[config.mk]
export PLATFORM = asap7
export DESIGN_NAME = lsu_mem_adapter_flat
export DESIGN_NICKNAME = d
export VERILOG_FILES = /design/src/rtl/lsu_mem_adapter_if.sv /design/src/rtl/lsu_mem_adapter.sv /design/src/flat_wrapper.sv
export SDC_FILE = /design/constraint.sdc
export NUM_CORES = 1
export LEC_CHECK = 0
export BUFFER_PORTS_ARGS = -buffer_cell BUFx2_ASAP7_75t_R
export CAP_MARGIN = 20
export CORE_MARGIN = 3
export CORE_UTILIZATION = 53
export CORNER = WC
export DETAILED_ROUTE_END_ITERATION = 8
export GPL_TIMING_DRIVEN = 0
export PLACE_DENSITY = 0.83
export SETUP_SLACK_MARGIN = 5.0
export SLEW_MARGIN = 0
export SYNTH_ARGS = -nofsm -noshare
export SYNTH_HDL_FRONTEND = slang
export SYNTH_SLANG_ARGS = --single-unit
[constraint.sdc]
# times in ps, capacitances in fF
create_clock -name clk -period 485 [get_ports clk]
set_clock_uncertainty 10 [all_clocks]
set_input_delay 24.25 -clock clk [delete_from_list [all_inputs] [get_ports clk]]
set_output_delay 24.25 -clock clk [all_outputs]
set_load 0.5 [all_outputs]
[src/rtl/lsu_mem_adapter_if.sv]
// lsu_mem_adapter_if
// Groups the three handshakes of the load/store adapter into one bundle:
//   CPU request   : t_req_valid/t_req_ready, t_req_we, t_req_addr, t_req_size,
//                   t_req_unsigned, t_req_wdata
//   CPU response  : i_rsp_valid/i_rsp_ready, i_rsp_data, i_rsp_err
//   Memory request: i_mem_valid/t_mem_ready, i_mem_we, i_mem_addr, i_mem_data,
//                   i_mem_mask
//   Memory return : t_mem_valid/i_mem_ready, t_mem_data
// Modport "slave" is the adapter's view; "master" is the surrounding system.
interface lsu_mem_adapter_if #(
  parameter int AW = 15
);
  logic          t_req_valid;
  logic          t_req_ready;
  logic          t_req_we;
  logic [31:0]   t_req_addr;
  logic [1:0]    t_req_size;
  logic          t_req_unsigned;
  logic [31:0]   t_req_wdata;

  logic          i_rsp_valid;
  logic          i_rsp_ready;
  logic [31:0]   i_rsp_data;
  logic          i_rsp_err;

  logic          i_mem_valid;
  logic          t_mem_ready;
  logic          i_mem_we;
  logic [AW-1:0] i_mem_addr;
  logic [31:0]   i_mem_data;
  logic [3:0]    i_mem_mask;

  logic          t_mem_valid;
  logic [31:0]   t_mem_data;
  logic          i_mem_ready;

  modport slave (
    input  t_req_valid, t_req_we, t_req_addr, t_req_size, t_req_unsigned, t_req_wdata,
    output t_req_ready,
    output i_rsp_valid, i_rsp_data, i_rsp_err,
    input  i_rsp_ready,
    output i_mem_valid, i_mem_we, i_mem_addr, i_mem_data, i_mem_mask,
    input  t_mem_ready,
    input  t_mem_valid, t_mem_data,
    output i_mem_ready
  );

  modport master (
    output t_req_valid, t_req_we, t_req_addr, t_req_size, t_req_unsigned, t_req_wdata,
    input  t_req_ready,
    input  i_rsp_valid, i_rsp_data, i_rsp_err,
    output i_rsp_ready,
    input  i_mem_valid, i_mem_we, i_mem_addr, i_mem_data, i_mem_mask,
    output t_mem_ready,
    output t_mem_valid, t_mem_data,
    input  i_mem_ready
  );
endinterface

[src/rtl/lsu_mem_adapter.sv]
// lsu_mem_adapter
// Converts one CPU load/store request at a time into a word-wide memory
// access with byte-lane mask, and returns an aligned, extended load result.
// Ports:
//   clk  - single clock, rising edge
//   rstf - synchronous active-high reset
//   bus  - lsu_mem_adapter_if.slave (CPU request/response, memory request/return)
// Flow: IDLE -(legal)-> ISSUE -(store)-> RESP -> IDLE
//                             -(load)--> WAIT -> RESP
//       IDLE -(illegal)-> RESP (error response, no memory access)
module lsu_mem_adapter #(
  parameter int AW = 15
) (
  input logic               clk,
  input logic               rstf,
  lsu_mem_adapter_if.slave  bus
);

  localparam logic [1:0] IDLE  = 2'd0;
  localparam logic [1:0] ISSUE = 2'd1;
  localparam logic [1:0] WAIT  = 2'd2;
  localparam logic [1:0] RESP  = 2'd3;

  localparam logic [1:0] SZ_BYTE = 2'd0;
  localparam logic [1:0] SZ_HALF = 2'd1;
  localparam logic [1:0] SZ_WORD = 2'd2;

  // Misalignment, illegal size, or address beyond the memory.
  function automatic logic req_err(input logic [1:0] size, input logic [31:0] addr);
    logic bad_align;
    logic out_range;
    out_range = ((addr >> AW) != 32'd0);
    case (size)
      SZ_BYTE: bad_align = 1'b0;
      SZ_HALF: bad_align = addr[0];
      SZ_WORD: bad_align = (addr[1:0] != 2'b00);
      default: bad_align = 1'b1;
    endcase
    return bad_align | out_range;
  endfunction

  // Replicate right-aligned store data across the lanes it may land in.
  function automatic logic [31:0] store_lanes(input logic [1:0] size, input logic [31:0] wdata);
    logic [31:0] lanes;
    case (size)
      SZ_BYTE: lanes = {4{wdata[7:0]}};
      SZ_HALF: lanes = {2{wdata[15:0]}};
      default: lanes = wdata;
    endcase
    return lanes;
  endfunction

  // Byte-enable mask selecting the addressed lanes.
  function automatic logic [3:0] store_mask(input logic [1:0] size, input logic [1:0] off);
    logic [3:0] mask;
    case (size)
      SZ_BYTE: mask = 4'b0001 << off;
      SZ_HALF: mask = off[1] ? 4'b1100 : 4'b0011;
      default: mask = 4'b1111;
    endcase
    return mask;
  endfunction

  // Pick the addressed lane(s) out of the returned word and extend.
  function automatic logic [31:0] load_extract(input logic [1:0] size, input logic [1:0] off,
                                               input logic uns, input logic [31:0] data);
    logic [7:0]  lane;
    logic [15:0] half;
    logic [31:0] result;
    lane = data[{off, 3'b000} +: 8];
    half = off[1] ? data[31:16] : data[15:0];
    case (size)
      SZ_BYTE: result = {{24{~uns & lane[7]}}, lane};
      SZ_HALF: result = {{16{~uns & half[15]}}, half};
      default: result = data;
    endcase
    return result;
  endfunction

  logic [1:0]    state_r;
  logic [1:0]    size_r;
  logic [1:0]    off_r;
  logic          uns_r;
  logic          mem_valid_r;
  logic          mem_we_r;
  logic [AW-1:0] mem_addr_r;
  logic [31:0]   mem_data_r;
  logic [3:0]    mem_mask_r;
  logic          rsp_valid_r;
  logic          rsp_err_r;
  logic [31:0]   rsp_data_r;

  logic          cap_err_s;
  logic [31:0]   load_data_s;

  // Request classification and load-data alignment from current inputs/registers.
  always_comb begin
    cap_err_s   = req_err(bus.t_req_size, bus.t_req_addr);
    load_data_s = load_extract(size_r, off_r, uns_r, bus.t_mem_data);
  end

  // Ready is withheld during reset so nothing is accepted on a reset edge.
  assign bus.t_req_ready = (state_r == IDLE) && !rstf;
  assign bus.i_mem_ready = (state_r == WAIT);
  assign bus.i_mem_valid = mem_valid_r;
  assign bus.i_mem_we    = mem_we_r;
  assign bus.i_mem_addr  = mem_addr_r;
  assign bus.i_mem_data  = mem_data_r;
  assign bus.i_mem_mask  = mem_mask_r;
  assign bus.i_rsp_valid = rsp_valid_r;
  assign bus.i_rsp_data  = rsp_data_r;
  assign bus.i_rsp_err   = rsp_err_r;

  // Transaction FSM with all bus-facing fields held in registers.
  always_ff @(posedge clk) begin
    if (rstf) begin
      state_r     <= IDLE;
      size_r      <= 2'd0;
      off_r       <= 2'd0;
      uns_r       <= 1'b0;
      mem_valid_r <= 1'b0;
      mem_we_r    <= 1'b0;
      mem_addr_r  <= '0;
      mem_data_r  <= 32'd0;
      mem_mask_r  <= 4'd0;
      rsp_valid_r <= 1'b0;
      rsp_err_r   <= 1'b0;
      rsp_data_r  <= 32'd0;
    end else begin
      case (state_r)
        IDLE: begin
          if (bus.t_req_valid) begin
            size_r <= bus.t_req_size;
            off_r  <= bus.t_req_addr[1:0];
            uns_r  <= bus.t_req_unsigned;
            if (cap_err_s) begin
              rsp_valid_r <= 1'b1;
              rsp_err_r   <= 1'b1;
              rsp_data_r  <= 32'd0;
              state_r     <= RESP;
            end else begin
              mem_valid_r <= 1'b1;
              mem_we_r    <= bus.t_req_we;
              mem_addr_r  <= {bus.t_req_addr[AW-1:2], 2'b00};
              // Loads read the full word; lane selection happens on return.
              mem_data_r  <= bus.t_req_we ? store_lanes(bus.t_req_size, bus.t_req_wdata) : 32'd0;
              mem_mask_r  <= bus.t_req_we ? store_mask(bus.t_req_size, bus.t_req_addr[1:0])
                                          : 4'b1111;
              state_r     <= ISSUE;
            end
          end
        end
        ISSUE: begin
          if (bus.t_mem_ready) begin
            mem_valid_r <= 1'b0;
            if (mem_we_r) begin
              rsp_valid_r <= 1'b1;
              rsp_err_r   <= 1'b0;
              rsp_data_r  <= 32'd0;
              state_r     <= RESP;
            end else begin
              state_r <= WAIT;
            end
          end
        end
        WAIT: begin
          if (bus.t_mem_valid) begin
            rsp_valid_r <= 1'b1;
            rsp_err_r   <= 1'b0;
            rsp_data_r  <= load_data_s;
            state_r     <= RESP;
          end
        end
        RESP: begin
          if (bus.i_rsp_ready) begin
            rsp_valid_r <= 1'b0;
            state_r     <= IDLE;
          end
        end
        default: begin
          mem_valid_r <= 1'b0;
          rsp_valid_r <= 1'b0;
          state_r     <= IDLE;
        end
      endcase
    end
  end

endmodule

[src/flat_wrapper.sv]
// flat-port wrapper written by rule: the top's interface ports become plain ports
module lsu_mem_adapter_flat 
#(
  parameter int AW = 15
)
  (clk, rstf, bus_t_req_valid, bus_t_req_we, bus_t_req_addr, bus_t_req_size, bus_t_req_unsigned, bus_t_req_wdata, bus_t_req_ready, bus_i_rsp_valid, bus_i_rsp_data, bus_i_rsp_err, bus_i_rsp_ready, bus_i_mem_valid, bus_i_mem_we, bus_i_mem_addr, bus_i_mem_data, bus_i_mem_mask, bus_t_mem_ready, bus_t_mem_valid, bus_t_mem_data, bus_i_mem_ready);
  lsu_mem_adapter_if #(.AW(AW)) bus_i ();
  input logic clk;
  input logic rstf;
  input wire logic [$bits(bus_i.t_req_valid)-1:0] bus_t_req_valid;
  input wire logic [$bits(bus_i.t_req_we)-1:0] bus_t_req_we;
  input wire logic [$bits(bus_i.t_req_addr)-1:0] bus_t_req_addr;
  input wire logic [$bits(bus_i.t_req_size)-1:0] bus_t_req_size;
  input wire logic [$bits(bus_i.t_req_unsigned)-1:0] bus_t_req_unsigned;
  input wire logic [$bits(bus_i.t_req_wdata)-1:0] bus_t_req_wdata;
  output wire logic [$bits(bus_i.t_req_ready)-1:0] bus_t_req_ready;
  output wire logic [$bits(bus_i.i_rsp_valid)-1:0] bus_i_rsp_valid;
  output wire logic [$bits(bus_i.i_rsp_data)-1:0] bus_i_rsp_data;
  output wire logic [$bits(bus_i.i_rsp_err)-1:0] bus_i_rsp_err;
  input wire logic [$bits(bus_i.i_rsp_ready)-1:0] bus_i_rsp_ready;
  output wire logic [$bits(bus_i.i_mem_valid)-1:0] bus_i_mem_valid;
  output wire logic [$bits(bus_i.i_mem_we)-1:0] bus_i_mem_we;
  output wire logic [$bits(bus_i.i_mem_addr)-1:0] bus_i_mem_addr;
  output wire logic [$bits(bus_i.i_mem_data)-1:0] bus_i_mem_data;
  output wire logic [$bits(bus_i.i_mem_mask)-1:0] bus_i_mem_mask;
  input wire logic [$bits(bus_i.t_mem_ready)-1:0] bus_t_mem_ready;
  input wire logic [$bits(bus_i.t_mem_valid)-1:0] bus_t_mem_valid;
  input wire logic [$bits(bus_i.t_mem_data)-1:0] bus_t_mem_data;
  output wire logic [$bits(bus_i.i_mem_ready)-1:0] bus_i_mem_ready;
  assign bus_i.t_req_valid = bus_t_req_valid;
  assign bus_i.t_req_we = bus_t_req_we;
  assign bus_i.t_req_addr = bus_t_req_addr;
  assign bus_i.t_req_size = bus_t_req_size;
  assign bus_i.t_req_unsigned = bus_t_req_unsigned;
  assign bus_i.t_req_wdata = bus_t_req_wdata;
  assign bus_t_req_ready = bus_i.t_req_ready;
  assign bus_i_rsp_valid = bus_i.i_rsp_valid;
  assign bus_i_rsp_data = bus_i.i_rsp_data;
  assign bus_i_rsp_err = bus_i.i_rsp_err;
  assign bus_i.i_rsp_ready = bus_i_rsp_ready;
  assign bus_i_mem_valid = bus_i.i_mem_valid;
  assign bus_i_mem_we = bus_i.i_mem_we;
  assign bus_i_mem_addr = bus_i.i_mem_addr;
  assign bus_i_mem_data = bus_i.i_mem_data;
  assign bus_i_mem_mask = bus_i.i_mem_mask;
  assign bus_i.t_mem_ready = bus_t_mem_ready;
  assign bus_i.t_mem_valid = bus_t_mem_valid;
  assign bus_i.t_mem_data = bus_t_mem_data;
  assign bus_i_mem_ready = bus_i.i_mem_ready;
  lsu_mem_adapter #(.AW(AW)) u_core (.clk(clk), .rstf(rstf), .bus(bus_i));
endmodule
==> results of run 1 <==
[path summary, 6_finish.rpt]
path                                          startpoint                                      to  slack (ps)  cells past startpoint
hold reg to reg   u_core.bus.i_rsp_data[16]$_SDFFE_PP0P_  u_core.bus.i_rsp_data[16]$_SDFFE_PP0P_          67                      1
setup reg to reg          u_core.state_r[0]$_SDFFE_PP0P_   u_core.bus.i_mem_mask[0]$_SDFFE_PP0P_          13                      8
setup / recovery          u_core.state_r[0]$_SDFFE_PP0P_   u_core.bus.i_mem_mask[0]$_SDFFE_PP0P_          13                      8
hold / removal                        bus_t_req_wdata[0]   u_core.bus.i_mem_data[0]$_SDFFE_PP0P_           6                      4
[layer usage]
layer / part of all wire / routed length [um]
M4: 0.19 / 466
M6: 0 / 0
M2: 0.30 / 742
M7: 0 / 0
M3: 0.44 / 1090
M5: 0.079 / 197
[worst max-delay path: stages (launching register included)]
cell      delay, ps
DFFHQNx1         81
BUFx3            40
NAND3x1          26
OR4x1            70
OR3x1            59
BUFx6f           39
OR4x1            60
OA211x2          57
BUFx6f           27
[final cells by class]
| type | count | share of cell area |
|---|---|---|
| Multi-Input combinational cell | 379 | 0.380 |
| Inverter | 116 | 0.0500 |
| Timing Repair Buffer | 274 | 0.196 |
| Sequential cell | 92 | 0.263 |
| Tie cell | 2 | 0.000859 |
| Clock buffer | 16 | 0.0238 |
| Tap cell | 86 | 0.0246 |
| Buffer | 76 | 0.0618 |
[sequential cells by signal, indices dropped and copies added, names as in the netlist]
signal / count
u_core.bus.i_mem_addr: 13
u_core.bus.i_mem_mask: 4
u_core.bus.i_rsp_valid: 1
u_core.bus.i_mem_we: 1
u_core.bus.i_rsp_data: 32
u_core.uns_r: 1
u_core.bus.i_mem_valid: 1
u_core.off_r: 2
u_core.bus.i_mem_data: 32
u_core.bus.i_rsp_err: 1
u_core.state_r: 2
u_core.size_r: 2
[cells in the mapped netlist (7+ instances only)]
master    count
AND2x2       59
OA211x2      52
AO22x1       12
INVx1       116
NAND2x1      49
OR3x1        10
OR4x1        10
DFFHQNx1     92
BUFx2        62
OA21x2       23
AO21x1       60
BUFx6f        7
AOI21x1      14
AND3x1       36
OAI22x1      30
[power by group]
group / switching [mW] / leakage, nW / internal [mW] / total (mW)
combinational: 0.0769 / 1150 / 0.0853 / 0.163
sequential: 0.00595 / 234 / 0.189 / 0.195
clock: 0.0601 / 45.5 / 0.0755 / 0.136
total: 0.143 / 1430 / 0.350 / 0.494
[what timing repair did]
item	4_1_cts	5_1_grt
hold endpoints to repair	67	5
endpoints found under the setup margin	4	41
setup buffers	0	5
pin swaps	0	1
gates resized for setup	1	5
hold buffers	74	5
[per-stage QoR]
step                cell area (um^2)  utilization  hold slack, ps
global placement                93.2        0.670            45.6
finish                           102        0.732            5.58
global route                     102        0.732            1.62
CTS                              101        0.726           0.472
floorplan                       76.8            -            36.7
detailed placement              93.2        0.670            47.7
[cells by family (layout without fill, tap and decap cells)]
kind of cell	count (synthesis)	after routing	synth area share
AO/OA/AOI/OAI	203	203	0.298
buffers and inverters	192	482	0.147
flip-flops	92	92	0.349
other	1	2	0.000570
AND/OR/NAND/NOR	176	176	0.205
==> out/results.txt, run 1 <==
Status = finished clean
Clock sinks = 92
Worst Tran Pin Value = 128 ps
Placed cell count = 941
Storage cell area = 26.8 um^2
CP Capture Type = flip-flop
Grt total ovfl = 0
Synth top area share = 0.349
Most frequent cells in the layout = BUFx2 (335), INVx1 (115), DFFHQNx1 (92)
MaxCap Viol Count = 0
Clk buf depth = 2
FILL cells = 683
Total GRT Usage = 0.0888
Initial drt markers = 175
Crit path max fanout = 10
Detailed Place HPWL = 1.94 mm
Fraction of layout cells with a size suffix above 1 = 0.534
Sum of negative setup slack = 0 ps
Vias in the first global route = 6765
Starting density of the core = 0.552
Chip Height = 18.0 um
Setup-failing EPs final = 0
CTS clk-pin slew, worst paths = 43 ps
Routed vias/inst = 6.85
Area of the mapped netlist = 76.8 um^2
Commonest non-fill, non-tap cell in the layout = BUFx2
Top FF cell, synth = DFFHQNx1
Worst setup margin = 13.3 ps
Routed wire length = 2.50 mm
Total core area = 139 um^2
Die Wd = 18.0 um
IO Port Bufs = 190
VDD IR max = 0.00216 V
Final period utilization = 0.973
Global-route wire length before repair = 3.62 mm
Max Freq = 2120 MHz
Hold Vio Cnt, Final = 0
Multi-input gate area = 38.7 um^2
Num CTS Buffers = 9
Final Power = 0.494 mW
GRT M2 Usage = 0.162
Synth cell types = 30
Rel. slew slack = 0.600
Ports = 195
Yosys top cell by area = DFFHQNx1
P_leak = 1430 nW
Rows = 43
Yosys warns = 1
Unrepaired setup endpoints after global routing = no
CP required = 571 ps
Largest cells by area after synthesis = DFFHQNx1 (35%), OA211x2 (7.9%), AO21x1 (6.8%), AND2x2 (6.7%), INVx1 (6.6%)
Worst slack at placement = 6.01 ps
Largest net degree at the start of global routing = 15
Post-Synthesis Cells = 664
Routed vias = 7130
Critical path arrival = 557 ps
N_diodes = 0
CTS tree = done
CTS root buffer = BUFx4
GR Util M4 = 0.0678
Register area share after synthesis = 0.349
M3 GRT Util = 0.163
Post-DRT Antenna Nets = 0
Worst setup path class = flip-flop to flip-flop
Die area = 325 um^2
Drt drc = 0
Startpoint Class = flip-flop
HP Class = input pin to flip-flop
Post-synthesis sequential element count = 92
Layout area overhead = 32.7%
Avg Cell Area, Syn = 0.116 um^2
Wire per inst = 2.40 um
Max-slew violation count = 0
Post-layout min period = 472 ps
Layout net count = 1056
Htree depth = 3
First-pass DRT Iterations = 4
Power Density = 4850 nW/um^2
Busiest grt layer = M3
Cell Count, Final, Fillers Out = 1041
Later-pin clock latency in the skew report = 95 ps
Asr flop ratio synth = 0
Final GP Congestion = 0.565
Note: power is estimated with default switching activity, not from simulation.
==> run 2: changes to the inputs <==
--- a/config.mk
+++ b/config.mk
@@ -5,11 +5,12 @@
 export SDC_FILE = /design/constraint.sdc
 export NUM_CORES = 1
 export LEC_CHECK = 0
-export BUFFER_PORTS_ARGS = -buffer_cell BUFx2_ASAP7_75t_R
+export BUFFER_PORTS_ARGS = -buffer_cell BUFx3_ASAP7_75t_R
 export CAP_MARGIN = 20
 export CORE_MARGIN = 3
 export CORE_UTILIZATION = 53
 export CORNER = WC
+export CTS_CLUSTER_SIZE = 12
 export DETAILED_ROUTE_END_ITERATION = 8
 export GPL_TIMING_DRIVEN = 0
 export PLACE_DENSITY = 0.83
==> run 2 against run 1 <==
Against the previous run:
- register-to-register slack got worse by 2 ps
- global-route usage about the same
- maximum frequency shrank 0.48%
- design area rose by 3.0%
- sequential share of layout area fell by 0.76 points
- combinational power rose by 4%
- core utilization grew 2.2 points
- cell count is 1.2% higher
- largest cell class unchanged
- highest routed layer is now M7
==> out/results.txt, run 2 (synthesis gave the netlist of run 1 again) <==
Most frequent cells in the layout = BUFx3 (196), BUFx2 (160), INVx1 (116)
Grt total ovfl = 0
Total core area = 139 um^2
Chip Height = 18.0 um
Rows = 43
Crit-path max cell delay = 81 ps
Unrepaired setup endpoints after global routing = no
Layout area overhead = 36.6%
Worst setup path class = flip-flop to flip-flop
Vias in the first global route = 6789
Commonest non-fill, non-tap cell in the layout = BUFx3
CTS clk-pin slew, worst paths = 41 ps
Bufs and invs on worst path = 4
Fraction of layout cells with a size suffix above 1 = 0.539
Most common cell on crit path = BUFx3
Clock sinks = 92
Worst setup margin = 11.1 ps
Status = finished clean
Htree depth = 3
CTS root buffer = BUFx4
P_leak = 1570 nW
Routed vias/inst = 6.80
Die area = 325 um^2
Initial drt markers = 200
R2R Path Start = u_core.state_r[0]$_SDFFE_PP0P_
Startpoint Class = flip-flop
MaxCap Viol Count = 0
Fin util = 0.754
Die Wd = 18.0 um
Num CTS Buffers = 9
Post-layout min period = 474 ps
Later-pin clock latency in the skew report = 95 ps
Setup-failing EPs final = 0
Placed Area = 96.0 um^2
Crit path to = u_core.bus.i_rsp_data[18]$_SDFFE_PP0P_
N_diodes = 0
Worst slack at placement = 9.55 ps
Clk buf depth = 2
Crit path max fanout = 10
Global-route wire length before repair = 3.64 mm
Final period utilization = 0.977
Max-slew violation count = 0
Worst-path cell chain = BUFx3 -> INVx1 -> OR5x1 -> OR3x1 -> AO21x1 -> BUFx2 -> BUFx3 -> OAI22x1
Critical path arrival = 534 ps
Post-DRT Antenna Nets = 0
Starting density of the core = 0.552
Rel. slew slack = 0.601
Slowest-stage cell, CP = DFFHQNx1
CP Capture Type = flip-flop
Hold Vio Cnt, Final = 0
Hold slack = 4.88 ps
Final GP Congestion = 0.566
VDD IR max = 0.00190 V
WP depth = 8
Layout net count = 1069
Post-route cell area = 105 um^2
R2r endpoint = u_core.bus.i_rsp_data[18]$_SDFFE_PP0P_
Power Density = 4500 nW/um^2
Ports = 195
First-pass DRT Iterations = 4
R2r setup slk = 11 ps
Largest net degree at the start of global routing = 15
IO Port Bufs = 190
Routed wire length = 2.50 mm
CTS tree = done
Worst Tran Pin Value = 128 ps
Wire per inst = 2.37 um
Delay-heaviest family, CP = buffers and inverters
Drt drc = 0
Worst-case reg-to-reg path depth = 8
CP required = 545 ps
Routed vias = 7165
Sum of negative setup slack = 0 ps
Total GRT Usage = 0.0887
Max Freq = 2110 MHz
Worst setup startpoint = u_core.state_r[0]$_SDFFE_PP0P_
HP Class = input pin to flip-flop
Detailed Place HPWL = 1.96 mm
## run 2: changes by cell type in the layout (fill, tap and decap cells not counted), moves of 2 or more
cell    previous run  this run
BUFx2            335       160
BUFx24             2         0
BUFx3              7       196
BUFx4f             3         1
## run 2: worst min path at each step
| stage | from | endpoint | cells after the start |
|---|---|---|---|
| after floorplan | bus_t_req_valid | u_core.bus.i_rsp_err$_SDFFE_PP0P_ | 1 |
| after global placement | rstf | u_core.bus.i_rsp_valid$_SDFFE_PP0P_ | 2 |
| after detailed placement | rstf | u_core.bus.i_rsp_valid$_SDFFE_PP0P_ | 2 |
| after CTS | bus_t_req_wdata[0] | u_core.bus.i_mem_data[0]$_SDFFE_PP0P_ | 4 |
| after global routing | bus_t_mem_data[2] | u_core.bus.i_rsp_data[2]$_SDFFE_PP0P_ | 5 |
| final | bus_t_mem_data[13] | u_core.bus.i_rsp_data[13]$_SDFFE_PP0P_ | 5 |
## run 2: power breakdown
part	switching (mW)	total (mW)	internal, mW
registers	0.00572	0.195	0.189
clock network	0.0591	0.107	0.0474
logic	0.0768	0.170	0.0916
## run 2: worst min-delay path: stages
cell     delay, ps
BUFx2           24
BUFx3           27
NAND2x1         13
OA211x2         34
OAI22x1         13
## run 2: per-stage QoR
step                      std cells  power (mW)
after CTS                      1043       0.469
after floorplan                 665       0.314
final                          1054       0.472
after global routing           1054       0.485
after global placement          941       0.353
after detailed placement        941       0.355
## run 2: cell type report
cell class	count	area, um^2
fillers	659	34.3
repair buffers	287	23.7
clock inverters	2	0.175
well taps	86	2.51
flip-flops and latches	92	26.8
inverters	116	5.07
multi-input cells	379	38.7
clock buffers	14	1.59
plain buffers	76	6.28
tie cells	2	0.0875
## run 2: per-layer routing
metal  vias up  track usage  wire [um]
M7           -      0.00209          7
M2        3641        0.168        792
M3         597        0.163       1070
M4         135       0.0606        429
M6           2            0          0
M5           4       0.0449        201
M1        2786            -          -
## run 2: repair_timing
item	in CTS	in global routing
resized for setup	0	4
setup buffers	0	3
endpoints found under the setup margin	15	44
hold buffers	86	8
hold endpoints to repair	76	8
==> run 3: changes to the inputs <==
==> constraint.sdc (replaced) <==
# times in ps, capacitances in fF
create_clock -name clk -period 485 [get_ports clk]
set_clock_uncertainty 10 [all_clocks]
set_input_delay 48.5 -clock clk [delete_from_list [all_inputs] [get_ports clk]]
set_output_delay 48.5 -clock clk [all_outputs]
set_load 0.5 [all_outputs]
==> run 3 against run 2 <==
Against the previous run:
- count of clock-buffer cells in the layout stayed put
- core utilization fell by 2.8 points
- sequential cell count did not move
- non-clock buffer count down 54
- via count shrank 4.2%
- global-route usage shrank 0.40 points
- first-iteration DRC count down 23%
- routed wire length is 4.5% lower
- critical path depth unchanged
- cell count down 5.1%
==> out/results.txt, run 3 (synthesis gave the netlist of run 1 again) <==
Status = finished clean
Placed cell count = 941
Crit path max fanout = 10
Ports = 195
Initial drt markers = 155
Routed vias = 6863
Final Power = 0.462 mW
Final period utilization = 0.975
Largest net degree at the start of global routing = 15
N_diodes = 0
Sequential share of power = 0.423
Final GP Congestion = 0.566
Grt total ovfl = 0
Die area = 325 um^2
Max Freq = 2120 MHz
CP required = 545 ps
VDD IR max = 0.00187 V
Commonest non-fill, non-tap cell in the layout = BUFx3
Rows = 43
Cell Count, Final, Fillers Out = 1000
Total GRT Usage = 0.0847
Power share of the clock group = 0.230
Drt drc = 0
P_leak = 1520 nW
Clock sinks = 92
CTS clk-pin slew, worst paths = 41 ps
Most frequent cells in the layout = BUFx3 (196), INVx1 (116), BUFx2 (106)
Setup-failing EPs final = 0
Global-route wire length before repair = 3.46 mm
First-pass DRT Iterations = 4
CTS tree = done
IO Port Bufs = 190
Wire per inst = 2.38 um
CP Capture Type = flip-flop
Later-pin clock latency in the skew report = 95 ps
HP Class = input pin to flip-flop
Critical path arrival = 532 ps
Fraction of layout cells with a size suffix above 1 = 0.512
Hold Vio Cnt, Final = 0
Routed vias/inst = 6.86
Worst Tran Pin Value = 126 ps
Post-layout min period = 473 ps
Post-DRT Antenna Nets = 0
Rel. slew slack = 0.605
Sum of negative setup slack = 0 ps
Chip Height = 18.0 um
Net switching share of the total power = 0.300
Combinational share of power = 0.347
Htree depth = 3
Detailed Place HPWL = 1.96 mm
Max-slew violation count = 0
Startpoint Class = flip-flop
Starting density of the core = 0.552
Die Wd = 18.0 um
NetSw = 0.138 mW
Layout area overhead = 31.5%
Hold slack = 5.45 ps
R2r setup slk = 12 ps
Vias in the first global route = 6501
Total core area = 139 um^2
Int Pwr = 0.322 mW
CTS root buffer = BUFx4
Layout net count = 1015
MaxCap Viol Count = 0
Power Density = 4570 nW/um^2
Routed wire length = 2.38 mm
Clk buf depth = 2
Worst setup path class = flip-flop to flip-flop
Num CTS Buffers = 9
Unrepaired setup endpoints after global routing = no
[run 3: changes by cell type in the layout (fill, tap and decap cells not counted)]
cell	before	now
BUFx2	160	106
[run 3: critical path: stages (launching register included)]
cell	delay, ps
DFFHQNx1	80
BUFx3	38
INVx1	36
OR5x1	71
OR3x1	58
AO21x1	37
BUFx2	33
BUFx3	49
OAI22x1	29
[run 3: power groups by stage]
stage	combinational, mW	sequential (mW)	clock (mW)
4_1_cts	0.157	0.195	0.108
6_report	0.160	0.195	0.106
2_1_floorplan	0.112	0.202	0
3_5_place_dp	0.152	0.203	0
5_1_grt	0.167	0.196	0.112
3_3_place_gp	0.150	0.203	0
[run 3: area by class of cell]
type                       instances  area (um^2)
fill                             708         38.2
buffer                            76         6.28
clock buffer                      14         1.59
tap                               86         2.51
multi-input combinational        379         38.7
clock inverter                     2        0.175
inverter                         116         5.07
timing repair buffer             233         19.8
tie                                2       0.0875
sequential                        92         26.8
[run 3: metrics by stage]
| stage | cell area, um^2 | util | setup WS (ps) |
|---|---|---|---|
| final | 101 | 0.725 | 12.3 |
| after global routing | 101 | 0.725 | 5.97 |
| after CTS | 100 | 0.720 | 3.25 |
| after detailed placement | 96.0 | 0.690 | 9.55 |
| after global placement | 96.0 | 0.690 | 13.7 |
| after floorplan | 76.8 | - | 31.3 |
[run 3: routing by layer]
layer	global-route usage	wire length, um	vias to the layer above
M1	-	-	2678
M2	0.157	766	3505
M3	0.148	978	538
M4	0.0663	426	140
M5	0.0496	212	2
M6	0	0	0
M7	0	0	-
[run 3: worst paths after layout]
check,cells past startpoint,to,start
min reg2reg,1,u_core.bus.i_rsp_data[5]$_SDFFE_PP0P_,u_core.bus.i_rsp_data[5]$_SDFFE_PP0P_
max,8,u_core.bus.i_rsp_data[18]$_SDFFE_PP0P_,u_core.state_r[0]$_SDFFE_PP0P_
min,4,u_core.bus.i_rsp_data[26]$_SDFFE_PP0P_,bus_t_mem_data[26]
max reg2reg,8,u_core.bus.i_rsp_data[18]$_SDFFE_PP0P_,u_core.state_r[0]$_SDFFE_PP0P_
[run 3: repair_timing]
action                     4_1_cts  5_1_grt
gates cloned                     0        0
setup endpoints to repair       15       44
hold buffers                    34        5
setup buffers                    0        4
hold endpoints to repair        32        5
gates resized for setup          0        4
